**config.mk**
```make
export PLATFORM = ihp-sg13g2
export DESIGN_NAME = halt_dump_ctrl
export DESIGN_NICKNAME = d
export VERILOG_FILES = /design/src/rtl/halt_dump_ctrl.sv
export SDC_FILE = /design/constraint.sdc
export NUM_CORES = 1
export LEC_CHECK = 0
export BUFFER_PORTS_ARGS = -buffer_cell sg13g2_buf_2
export CAP_MARGIN = 15
export CORE_AREA = 25 25 231 234
export DETAILED_ROUTE_END_ITERATION = 8
export DIE_AREA = 0 0 256 259
export PLACE_DENSITY = 0.48
export SETUP_SLACK_MARGIN = 0.05
export SYNTH_ARGS = -nofsm -noshare
export SYNTH_HDL_FRONTEND = slang
export SYNTH_SLANG_ARGS = --single-unit
```
**constraint.sdc**
```tcl
create_clock -name clk -period 2.2 [get_ports clk]
set_input_delay 0.22 -clock clk [delete_from_list [all_inputs] [get_ports clk]]
set_output_delay 0.22 -clock clk [all_outputs]
set_load 0.03 [all_outputs]
```
**src/rtl/halt_dump_ctrl.sv**
```systemverilog
// Halt-detect and memory-dump controller: watches per-core instruction streams for a
// zero (halt) word, lets the pipeline drain, then streams dmem out over a ready/valid port.
module halt_dump_ctrl #(
    parameter int NUM_CORES       = 4,
    parameter int INST_WIDTH      = 32,
    parameter int DATA_WIDTH      = 64,
    parameter int MEM_DEPTH       = 128,
    parameter int DRAIN_CYCLES    = 8,
    parameter int WATCHDOG_CYCLES = 25000
) (
    input  logic                            clk,
    input  logic                            reset,
    input  logic                            start,
    input  logic [NUM_CORES*INST_WIDTH-1:0] inst_in,
    output logic                            mem_en,
    output logic [7:0]                      mem_addr,
    input  logic [DATA_WIDTH-1:0]           mem_data,
    output logic                            dump_valid,
    input  logic                            dump_ready,
    output logic [7:0]                      dump_addr,
    output logic [DATA_WIDTH-1:0]           dump_data,
    output logic [NUM_CORES-1:0]            halted,
    output logic                            busy,
    output logic                            done,
    output logic                            timed_out
);

    localparam int WD_W = $clog2(WATCHDOG_CYCLES + 1);

    typedef enum logic [2:0] {IDLE, RUN, DRAIN, DUMP, DONE} state_t;

    state_t                  state_reg, state_next;
    logic                    start_run;
    logic [NUM_CORES-1:0]    zero_vec;
    logic [NUM_CORES-1:0]    halted_seen;
    logic [NUM_CORES-1:0]    halted_reg;
    logic                    timed_out_reg;
    logic [WD_W-1:0]         wd_cnt_reg;
    logic [7:0]              drain_cnt_reg;
    logic [8:0]              rd_idx_reg;
    logic [7:0]              pend_addr_reg;
    logic                    rd_pend_reg;
    logic                    dump_valid_reg;
    logic [7:0]              dump_addr_reg;
    logic [DATA_WIDTH-1:0]   dump_data_reg;
    logic                    wd_expire;
    logic                    drain_last;
    logic                    handshake;
    logic                    last_hs;
    logic                    issue;

    genvar gi;
    generate
        for (gi = 0; gi < NUM_CORES; gi++) begin : g_zero
            assign zero_vec[gi] = (inst_in[gi*INST_WIDTH +: INST_WIDTH] == '0);
        end
    endgenerate

    // The halt seen this very cycle counts toward the all-halted test.
    assign halted_seen = halted_reg | zero_vec;
    assign wd_expire   = (wd_cnt_reg == WD_W'(WATCHDOG_CYCLES - 1));
    assign drain_last  = (drain_cnt_reg == 8'(DRAIN_CYCLES - 1));
    assign handshake   = dump_valid_reg && dump_ready;
    assign last_hs     = handshake && (dump_addr_reg == 8'(MEM_DEPTH - 1));

    // A read may be launched in the same cycle the held word is taken, giving one word per 2 cycles.
    assign issue = (state_reg == DUMP) && !rd_pend_reg && (rd_idx_reg < 9'(MEM_DEPTH))
                   && (!dump_valid_reg || dump_ready);

    always_ff @(posedge clk or negedge reset) begin
        if (!reset) begin
            state_reg <= IDLE;
        end else begin
            state_reg <= state_next;
        end
    end

    always_comb begin
        state_next = state_reg;
        start_run  = 1'b0;
        case (state_reg)
            IDLE, DONE: begin
                if (start) begin
                    state_next = RUN;
                    start_run  = 1'b1;
                end
            end
            RUN: begin
                if (wd_expire)          state_next = DUMP;
                else if (&halted_seen)  state_next = DRAIN;
            end
            DRAIN: begin
                if (wd_expire || drain_last) state_next = DUMP;
            end
            DUMP: begin
                if (last_hs) state_next = DONE;
            end
            default: state_next = IDLE;
        endcase
    end

    always_ff @(posedge clk or negedge reset) begin
        if (!reset) begin
            halted_reg     <= '0;
            timed_out_reg  <= 1'b0;
            wd_cnt_reg     <= '0;
            drain_cnt_reg  <= '0;
            rd_idx_reg     <= '0;
            pend_addr_reg  <= '0;
            rd_pend_reg    <= 1'b0;
            dump_valid_reg <= 1'b0;
            dump_addr_reg  <= '0;
            dump_data_reg  <= '0;
        end else if (start_run) begin
            halted_reg     <= '0;
            timed_out_reg  <= 1'b0;
            wd_cnt_reg     <= '0;
            drain_cnt_reg  <= '0;
            rd_idx_reg     <= '0;
            pend_addr_reg  <= '0;
            rd_pend_reg    <= 1'b0;
            dump_valid_reg <= 1'b0;
            dump_addr_reg  <= '0;
            dump_data_reg  <= '0;
        end else begin
            if (state_reg == RUN) begin
                halted_reg <= halted_seen;
            end
            if (state_reg == RUN || state_reg == DRAIN) begin
                wd_cnt_reg <= wd_cnt_reg + 1'b1;
                if (wd_expire) timed_out_reg <= 1'b1;
            end
            if (state_reg == DRAIN) begin
                drain_cnt_reg <= drain_cnt_reg + 1'b1;
            end
            rd_pend_reg <= issue;
            if (issue) begin
                rd_idx_reg    <= rd_idx_reg + 1'b1;
                pend_addr_reg <= rd_idx_reg[7:0];
            end
            if (rd_pend_reg) begin
                dump_valid_reg <= 1'b1;
                dump_addr_reg  <= pend_addr_reg;
                dump_data_reg  <= mem_data;
            end else if (handshake) begin
                dump_valid_reg <= 1'b0;
            end
        end
    end

    assign mem_en     = issue;
    assign mem_addr   = issue ? rd_idx_reg[7:0] : 8'd0;
    assign dump_valid = dump_valid_reg;
    assign dump_addr  = dump_addr_reg;
    assign dump_data  = dump_data_reg;
    assign halted     = halted_reg;
    assign timed_out  = timed_out_reg;
    assign busy       = (state_reg == RUN) || (state_reg == DRAIN) || (state_reg == DUMP);
    assign done       = (state_reg == DONE);

endmodule

```
; ---- Yosys cells after proc, flatten, opt, wreduce, memory -nomap -nowiden
; Cells that the tools add are included.
[op_classes]
add_sub_neg = 3
n_lt_le_gt_ge = 1
n_eq_ne = 11
n_mux = 30
bitwise_logic = 1
reduce_logical = 27
[op_table]
columns = op, n
row1 = $logic_not 32->1, 4
row2 = $mux 64, 2
row3 = $mux 8, 7
row4 = $mux 15, 2
row5 = $mux 9, 2
row6 = $add 15x1->15 const B, 1
row7 = $eq 15x15->1 const B, 1
row8 = $mux 3, 5
row9 = $pmux 3 s4, 1
row10 = $reduce_bool 2->1, 6
row11 = $add 9x1->9 const B, 1
row12 = $lt 9x8->1 const B, 1
row13 = $mux 1, 9
row14 = $add 8x1->8 const B, 1
row15 = $eq 8x3->1 const B, 1
row16 = $eq 8x7->1 const B, 1
row17 = $mux 4, 2
row18 = $reduce_and 4->1, 2
row19 = $eq 3x2->1 const B, 2
row20 = $ne 2x2->1 const B, 3
row21 = $logic_and 1x1->1, 5
row22 = $logic_or 1x1->1, 4
row23 = $or 4x4->4, 1
row24 = $eq 3x1->1 const B, 1
row25 = 7 further kinds, 8
[totals]
ff_bits = 122
inputBits = 196
out_inout_bits = 89
word_cells = 84

; ---- Longest topological paths before layout
; Gate-level depths: netlist of run 1.
[depth]
ltp_word = 6
depth_mapped = 8
ltp_nobuf = 6

; ---- Worst setup path before layout of run 1
; OpenSTA, ideal clock, no wires.
[synth_timing]
path_kind = reg-to-output
from = register state_reg[0]
to = output mem_addr[1]
arrival_time_ps = 925
required_time_ps = 1980
slack_ps = 1055
stages_incl_launch_ff = 8
n_path_buf = 2
path_cell_list = dfrbpq_1 buf_8 nand3b_1 or4_1 inv_2 buf_8 nand2_1 inv_1
[synth_between]
elab_chain_len = 5
[synth_rtl]
columns = item, line_no
row1 = from (decl), 32  ; state_t state_reg, state_next;
row2 = from (signal assigned), 74  ; state_reg <= state_next;
row3 = $eq 3x2->1, 67  ; assign issue = (state_reg == DUMP) && !rd_pend_reg && (rd_idx_reg < 9'(MEM_DEPTH))
row4 = $logic_and 1x1->1 (2 in series), 67
row5 = $logic_and 1x1->1, 68  ; && (!dump_valid_reg || dump_ready);
row6 = named net mem_en, 15  ; output logic mem_en,
row7 = $mux 8, 152  ; assign mem_addr = issue ? rd_idx_reg[7:0] : 8'd0;
row8 = to (decl), 16  ; output logic [7:0] mem_addr,
; The timed path passes the listed nets, and every way through them passes these cells.

; ---- Worst setup path in the final report of run 1
[layout_timing]
from = register state_reg[1]
to = output mem_addr[2]
[layout_between]
elab_chain_len = 5
[layout_rtl]
columns = item, line_no
row1 = $eq 3x2->1, 67
row2 = $logic_and 1x1->1 (2 in series), 67
row3 = $logic_and 1x1->1, 68
row4 = $mux 8, 152
; No other way between the ends.

==> results of run 1 <==
cell type report:
type | count | area (um2)
clock inverter | 6 | 32.7
sequential | 122 | 5980
inverter | 18 | 99.8
tie | 1 | 7.26
multi-input combinational | 438 | 4030
timing repair buffer | 409 | 4020
clock buffer | 49 | 1500
fill | 2675 | 26300
per-layer routing:
metal	GRT usage	wire length, um
Metal2	0.132	15100
Metal3	0.119	17100
Metal4	0.000332	245
Metal5	0	0
cell usage after synthesis:
master / number / share of area
buf_2: 2 / 0.0017
inv_2: 1 / 0.00070
and2_1: 1 / 0.00087
buf_1: 30 / 0.021
nand2b_1: 3 / 0.0026
nor4_1: 35 / 0.037
dfrbpq_1: 122 / 0.57
nand4_1: 16 / 0.017
buf_8: 3 / 0.0068
tielo: 1 / 0.00070
or4_1: 2 / 0.0028
a22oi_1: 2 / 0.0021
nor3_2: 3 / 0.0047
inv_1: 17 / 0.0089
xor2_1: 17 / 0.024
and4_1: 1 / 0.0014
o21ai_1: 7 / 0.0061
nor2b_1: 77 / 0.067
nand3b_1: 1 / 0.0012
nor2_1: 123 / 0.086
and3_1: 3 / 0.0037
nand2_1: 30 / 0.021
nor4_2: 1 / 0.0021
or2_1: 2 / 0.0017
nor3_1: 4 / 0.0035
nand3_1: 9 / 0.0078
buf_4: 1 / 0.0014
xnor2_1: 14 / 0.019
a21oi_1: 87 / 0.076
power by group:
group	switching, mW	total (mW)	internal, mW
logic	1.53	2.60	1.07
clock network	0.853	3.01	2.16
registers	0.344	4.53	4.19
total	2.73	10.1	7.42
kinds of logic after synthesis:
group | share of synthesized area
AOI/OAI and AO/OA | 0.0838
other | 0.000696
and+or+nand+nor | 0.259
xor gates and xnor gates | 0.0431
buffers and inverters | 0.0404
DFF | 0.573
worst max-delay path, cell delays in order, from the launching register on:
cell      delay (ps)
dfrbpq_1         240
nand3b_1         210
or4_1            280
inv_2             70
buf_1            140
buf_1            150
nand2_1          100
inv_1             40
buf_2            110
worst min-delay path by stage:
stage | from | end | slack [ps]
after floorplan | rd_idx_reg[8] | rd_idx_reg[8] | 250
after global placement | rd_idx_reg[8] | rd_idx_reg[8] | 270
after detailed placement | rd_idx_reg[8] | rd_idx_reg[8] | 270
after CTS | mem_data[45] | dump_data[45] | 1
after global routing | mem_data[63] | dump_data[63] | 9
final | mem_data[23] | dump_data[23] | 40
==> impl_metrics.py, run 1 <==
metrics = {
    "clocking": {
        "cts_hold_buf": 8,
        "cts_made_buffers": 49,
        "cts_max_level": 5,
        "clock-sinks": 122,
        "post-cts-setup-buffer-count": 0,
        "cts_buffer_depth": 3,
        "cts_resized": 0,
        "cts_tree": "done",
        "root_buffer": "buf_8",
        "clk_pin_slew_worst_paths_ps": 20,
        "clock_latency_ps": 380,
    },
    "die": {
        "coreArea_um2": 41900,
        "rows": 54,
        "io_pins": 285,
        "initial_core_util": 0.249,
        "die_w_um": 256,
        "die_area_um2": 66300,
        "dieHeight_um": 259,
        "n_tap_cell": 0,
    },
    "outcome": {
        "status": "complete, but fails checks",
        "failed_checks": "max-fanout violations",
    },
    "worst_setup_path": {
        "crit_type": "reg2out",
        "regToRegStartpoint": "state_reg[1]",
        "critPathCapture": "mem_addr[2]",
        "cp.required_ps": 1980,
        "endpoint_kind": "output port",
        "worstPathMaxFanout": 7,
        "cp.arrival_ps": 1700,
        "r2r_slack_ps": 820,
        "worstSetupStartpointType": "flip-flop",
        "r2r_end": "pend_addr_reg[2]",
        "startpoint": "state_reg[1]",
        "rr_worst_depth": 7,
    },
    "sta": {
        "finalSetupViolations": 0,
        "max-slew-margin-rel": 0.808,
        "tns_ps": 0,
        "worst_slack_ps": 277,
        "fanout_violations": 1,
        "tightest_slew_ps": 481,
        "finalHoldViolations": 0,
        "clock.fmax_mhz": 520,
        "fin_crit_ps": 1920,
        "layout_worst_path_cycle_share": 0.874,
        "skew_ps": 26.0,
        "rsz0062_at_grt": "false",
        "finalMaxSlewViolations": 0,
        "hold_ws_ps": 39.8,
    },
    "placed_design": {
        "post-place-cells": 929,
        "gp_congestion": 0.719,
        "place_ws_ps": 625,
        "place_area_um2": 13200,
        "port-buffer-count": 283,
        "dpl.hpwl_um": 26500,
    },
    "power": {
        "leakage_nw": 1750,
        "p_total_mw": 10.1,
        "vdd_ir_drop_max_mv": 5.31,
        "power_density_nw_per_um2": 648,
    },
    "grt": {
        "antenna_found_initial": 0,
        "grt_pass1_wl_um": 45500,
        "grt_overflow_total": 0,
        "grt_max_degree": 17,
        "gr-usage-all-layers": 0.0627,
        "grt_pass1_vias": 6001,
    },
    "detailed_routing": {
        "drt_iter0_markers": 263,
        "drt-pass1-iter-count": 4,
        "avgRoutedWirePerCell_um": 31.1,
        "via_per_inst": 5.39,
        "drtAntennaViolNets": 0,
        "wl_um": 32500,
        "via_count": 5626,
        "post-route-drc-count": 0,
    },
    "flow_run": {
        "max-cap-violations": 0,
    },
    "yosys": {
        "syn_avg_cell_area_um2": 17.0,
        "yosysUniqueCellTypes": 29,
        "synth_nets": 811,
        "yosysSeqAreaShare": 0.573,
        "ys_ff_latch": 122,
        "yosysWarnings": 1,
        "syn_area_um2": 10400,
        "syn_inst": 615,
    },
    "cells_and_area": {
        "diodes": 0,
        "largest_register_ffs": 64,
        "final_common_cell": "buf_2",
        "fin_cells": 1043,
        "nets": 1235,
        "mostFrequentLayoutCells": "buf_2 (285), nor2_1 (123), dfrbpq_1 (122)",
        "final_area_um2": 15700,
        "final_util": 0.374,
        "syn_to_final_growth_pct": 50.2,
        "final_layout_size_suffix_gt1_frac": 0.325,
    },
    "worst_hold_path": {
        "hp-class": "in2reg",
        "whs_path_depth": 3,
    },
}
No activity file was read; power rests on OpenSTA's default activity.
==> inputs of run 2 (changes only) <==
- CORE_AREA: 25 25 231 234 -> 25 25 168 171
- DIE_AREA: 0 0 256 259 -> 0 0 193 196
- PLACE_DENSITY: 0.48 -> 0.87
==> run 2 against run 1 <==
The run still ends with max-fanout violations unresolved. Sequential power hardly changed. Global-route usage is 4.5 points higher. Critical path type unchanged. Setup slack better by 55 ps. Wire length is 4.8% lower. Hold slack better by 0.57 ps. Critical endpoint unchanged. Die area is 43% lower. Maximum frequency is 3.0% higher. Clock-buffer cell count stayed put.
==> impl_metrics.py, run 2 (synthesized netlist as in run 1, its figures left out) <==
metrics = {
    "die": {
        "initial_core_util": 0.509,
        "io_pins": 285,
        "n_tap_cell": 0,
        "die_w_um": 193,
        "rows": 38,
        "coreArea_um2": 20500,
        "die_area_um2": 37800,
        "dieHeight_um": 196,
    },
    "placed_design": {
        "post-place-cells": 933,
        "dpl.hpwl_um": 23800,
        "port-buffer-count": 283,
        "place_ws_ps": 729,
        "gp_congestion": 0.677,
    },
    "sta": {
        "clock.fmax_mhz": 535,
        "rsz0062_at_grt": "false",
        "worst_slack_ps": 332,
        "tns_ps": 0,
        "fin_crit_ps": 1870,
        "finalSetupViolations": 0,
        "finalMaxSlewViolations": 0,
        "finalHoldViolations": 0,
        "max-slew-margin-rel": 0.809,
        "skew_ps": 7.86,
        "layout_worst_path_cycle_share": 0.849,
        "tightest_slew_ps": 479,
        "fanout_violations": 1,
        "hold_ws_ps": 40.4,
    },
    "detailed_routing": {
        "drtAntennaViolNets": 0,
        "wl_um": 30900,
        "avgRoutedWirePerCell_um": 31.3,
        "via_per_inst": 5.71,
        "drt_iter0_markers": 357,
        "post-route-drc-count": 0,
        "drt-pass1-iter-count": 7,
        "via_count": 5647,
    },
    "clocking": {
        "root_buffer": "buf_8",
        "clock_latency_ps": 370,
        "cts_resized": 0,
        "cts_max_level": 5,
        "clk_pin_slew_worst_paths_ps": 20,
        "cts_tree": "done",
        "cts_made_buffers": 49,
        "cts_buffer_depth": 3,
        "clock-sinks": 122,
    },
    "cells_and_area": {
        "final_util": 0.720,
        "largest_register_ffs": 64,
        "diodes": 0,
        "mostFrequentLayoutCells": "buf_2 (284), nor2_1 (123), dfrbpq_1 (122)",
        "fin_cells": 989,
        "final_layout_size_suffix_gt1_frac": 0.342,
        "syn_to_final_growth_pct": 41.4,
        "nets": 1181,
        "final_common_cell": "buf_2",
    },
    "worst_setup_path": {
        "crit_type": "reg2out",
        "cp.arrival_ps": 1650,
        "worstSetupStartpointType": "flip-flop",
        "cp.required_ps": 1980,
        "endpoint_kind": "output port",
        "worstPathMaxFanout": 8,
    },
    "outcome": {
        "status": "complete, but fails checks",
        "failed_checks": "max-fanout violations",
    },
    "flow_run": {
        "max-cap-violations": 0,
    },
    "grt": {
        "antenna_found_initial": 0,
        "gr-usage-all-layers": 0.108,
        "grt_pass1_wl_um": 44900,
        "grt_max_degree": 17,
        "grt_pass1_vias": 5889,
        "grt_overflow_total": 0,
    },
    "power": {
        "leakage_nw": 489,
        "power_density_nw_per_um2": 691,
        "vdd_ir_drop_max_mv": 13.4,
    },
    "worst_hold_path": {
        "hp-class": "in2reg",
    },
}
run 2: changes by cell type in the layout (fill, tap and decap cells not counted):
cell	change
buf_1	+5
buf_2	-1
dlygate4sd3_1	-58
run 2: worst max-delay path, cell delays in order (launching register included):
cell      delay (ps)
dfrbpq_1         250
nand3b_1         190
or4_1            310
inv_2             90
buf_1            170
nand2_1          110
inv_1             40
buf_2            110
run 2: path summary, 6_finish.rpt:
path / depth (start not counted) / slack, ps / from / endpoint
hold / removal: 3 / 40 / mem_data[9] / dump_data[9]
max in group asynchronous: 4 / 1430 / reset / rd_pend_reg
setup / recovery: 7 / 330 / state_reg[1] / mem_addr[2]
min in group asynchronous: 2 / 230 / reset / dump_data[18]
setup reg to reg: 8 / 620 / rd_pend_reg / dump_data[36]
hold reg to reg: 1 / 280 / rd_idx_reg[8] / rd_idx_reg[8]
run 2: layout make-up:
class                           count  area (um2)
Sequential cell                   122        5980
Fill cell                         877        5730
Multi-Input combinational cell    438        4030
Timing Repair Buffer              355        3100
Clock buffer                       49        1500
Inverter                           18        99.8
Clock inverter                      6        32.7
Tie cell                            1        7.26
run 2: power by group:
group	switching, mW	internal (mW)
Sequential	0.356	4.19
Clock	0.851	2.16
Combinational	1.62	1.02
Total	2.83	7.37
run 2: metrics by stage:
| step | total power [mW] | area, um2 |
|---|---|---|
| after global routing | 10.6 | 14700 |
| final | 10.2 | 14700 |
| after global placement | 7.01 | 13200 |
| after floorplan | 6.13 | 10400 |
| after CTS | 10.2 | 14700 |
| after detailed placement | 7.10 | 13200 |
run 2: layer usage:
| metal | wire (um) | global-route usage |
|---|---|---|
| Metal4 | 837 | 0.00268 |
| Metal3 | 16000 | 0.192 |
| Metal2 | 14100 | 0.241 |
| Metal5 | 15 | 0 |
run 2: timing repair:
action / in CTS / in global routing
hold endpoints to repair: 1 / 0
hold buffers: 1 / 0
setup buffers: 0 / 0
==> inputs of run 3 (changes only) <==
- CORE_AREA: 25 25 168 171 -> 25 25 180 183
- DIE_AREA: 0 0 193 196 -> 0 0 205 208
- PLACE_DENSITY: 0.87 -> 0.79
- clock period: 2.2 -> 1.5 ns (I/O delays scaled with it)
==> run 3 against run 2 <==
The run still ends with max-fanout violations unresolved. Hold slack worse by 6.5 ps. Flip-flop and latch count stayed put. Clock skew is 4.9 ps higher. Clock-buffer cell count stayed put. Utilization is 4.5 points lower. Register-to-register slack worse by 440 ps. Setup slack worse by 290 ps. First-iteration DRC count is 8.4% lower. Largest power group unchanged. Critical path depth stayed put. Critical path type unchanged.
==> impl_metrics.py, run 3 (synthesized netlist as in run 1, its figures left out) <==
metrics = {
    "cells_and_area": {
        "final_area_um2": 16200,
        "final_common_cell": "buf_2",
        "multiInputGateArea_um2": 4050,
        "nets": 1270,
        "diodes": 0,
        "fillers": 1089,
        "final_layout_size_suffix_gt1_frac": 0.335,
        "largest_register_ffs": 64,
        "final_util": 0.675,
        "mostFrequentLayoutCells": "buf_2 (281), nor2_1 (123), dfrbpq_1 (119)",
        "syn_to_final_growth_pct": 54.9,
        "seq_area_um2": 5980,
        "fin_cells": 1078,
    },
    "grt": {
        "gr-usage-all-layers": 0.103,
        "grt_max_degree": 17,
        "grt_overflow_total": 0,
        "grt_pass1_wl_um": 47800,
        "grt_pass1_vias": 6192,
        "antenna_found_initial": 0,
    },
    "die": {
        "dieHeight_um": 208,
        "n_tap_cell": 0,
        "die_w_um": 205,
        "die_area_um2": 42600,
        "coreArea_um2": 24000,
        "rows": 41,
        "io_pins": 285,
        "initial_core_util": 0.435,
    },
    "placed_design": {
        "gp_congestion": 0.674,
        "port-buffer-count": 283,
        "place_area_um2": 13300,
        "dpl.hpwl_um": 23400,
        "post-place-cells": 943,
    },
    "detailed_routing": {
        "avgRoutedWirePerCell_um": 31.1,
        "drtAntennaViolNets": 0,
        "route.metal4.wl_um": 550,
        "wl_metal3_um": 16700,
        "drt_iter0_markers": 327,
        "wl_metal2_um": 16200,
        "via_count": 6005,
        "wl_um": 33500,
        "via_per_inst": 5.57,
        "post-route-drc-count": 0,
        "drt-pass1-iter-count": 4,
    },
    "worst_setup_path": {
        "cp.required_ps": 1350,
        "endpoint_kind": "output port",
        "cp.arrival_ps": 1300,
        "worstSetupStartpointType": "flip-flop",
        "r2r_end": "dump_data[43]",
        "r2r_slack_ps": 180,
        "cpPeakStageDelay_ps": 270,
        "crit_chain": "nand3b_1 > or4_1 > inv_4 > buf_8 > nand2_2 > inv_2 > buf_8",
        "regToRegStartpoint": "rd_pend_reg",
        "crit_type": "reg2out",
        "cpMostUsedCell": "buf_8",
        "worstPathMaxFanout": 7,
        "rr_worst_depth": 7,
        "slowest_stage": "or4_1",
    },
    "sta": {
        "fanout_violations": 1,
        "fin_crit_ps": 1450,
        "finalMaxSlewViolations": 0,
        "clock.fmax_mhz": 687,
        "hold_ws_ps": 33.9,
        "rsz0062_at_grt": "true",
        "finalHoldViolations": 0,
        "layout_worst_path_cycle_share": 0.970,
        "tightest_slew_ps": 293,
        "max-slew-margin-rel": 0.883,
        "skew_ps": 12.8,
        "finalSetupViolations": 0,
    },
    "worst_hold_path": {
        "hold_end": "dump_valid",
        "hp-class": "in2reg",
        "holdCritStartpoint": "dump_ready",
        "whs_path_depth": 4,
    },
    "outcome": {
        "status": "complete, but fails checks",
        "failed_checks": "max-fanout violations",
    },
    "clocking": {
        "clock_latency_ps": 370,
        "clock-sinks": 122,
        "cts_buffer_depth": 3,
        "cts_made_buffers": 49,
        "root_buffer": "buf_8",
        "clk_pin_slew_worst_paths_ps": 20,
        "cts_max_level": 5,
        "cts_tree": "done",
    },
    "power": {
        "leakage_nw": 640,
        "p_total_mw": 15.4,
        "vdd_ir_drop_max_mv": 13.6,
        "power_density_nw_per_um2": 951,
    },
    "flow_run": {
        "max-cap-violations": 0,
    },
}
-- run 3: cell count changes in the layout (fill, tap and decap cells not counted), sizes merged --
cell         before  now
dlygate4sd3       1   64
buf             403  429
-- run 3: worst max path at each step --
stage / slack [ps] / depth (start not counted) / end / startpoint
3_3_place_gp: 200 / 7 / mem_addr[0] / state_reg[1]
4_1_cts: 20 / 7 / mem_addr[3] / state_reg[2]
5_1_grt: -50 / 7 / mem_addr[3] / state_reg[2]
2_1_floorplan: 390 / 8 / rd_idx_reg[2] / state_reg[0]
6_report: 50 / 7 / mem_addr[0] / state_reg[2]
3_5_place_dp: 160 / 7 / mem_addr[0] / state_reg[1]
-- run 3: timing repair --
item	CTS	global route
hold buffers	64	0
gates resized for setup	33	3
pin swaps	2	1
setup buffers	14	2
gates cloned	0	0
hold endpoints to repair	64	0
endpoints found under the setup margin	8	8
-- run 3: metal layers --
layer / part of all wire / track usage / vias to the layer above
Metal3: 0.50 / 0.176 / 126
Metal5: 0 / 0 / -
Metal4: 0.016 / 0.00316 / 0
Metal1: - / - / 3091
Metal2: 0.48 / 0.238 / 2788
-- run 3: cell type report --
class,count,area share
Sequential cell,122,0.370
Multi-Input combinational cell,438,0.250
Tie cell,1,0.000449
Inverter,18,0.00707
Timing Repair Buffer,444,0.277
Clock inverter,6,0.00202
Clock buffer,49,0.0931
-- run 3: metrics by stage --
stage,setup slack (ps),TNS [ps]
finish,45.4,0
global route,-50.9,-301
CTS,23.1,0
detailed placement,160,0
global placement,199,0
floorplan,394,0
-- run 3: power by group --
| part | switching, mW | internal, mW |
|---|---|---|
| logic | 2.48 | 1.74 |
| clock network | 1.30 | 3.17 |
| registers | 0.534 | 6.15 |
-- run 3: worst max-delay path: cells and delay by family, from the launching register on --
family | cells | cell delay (ps)
DFF | 1 | 180
and+or+nand+nor | 3 | 480
buffers and inverters | 4 | 290
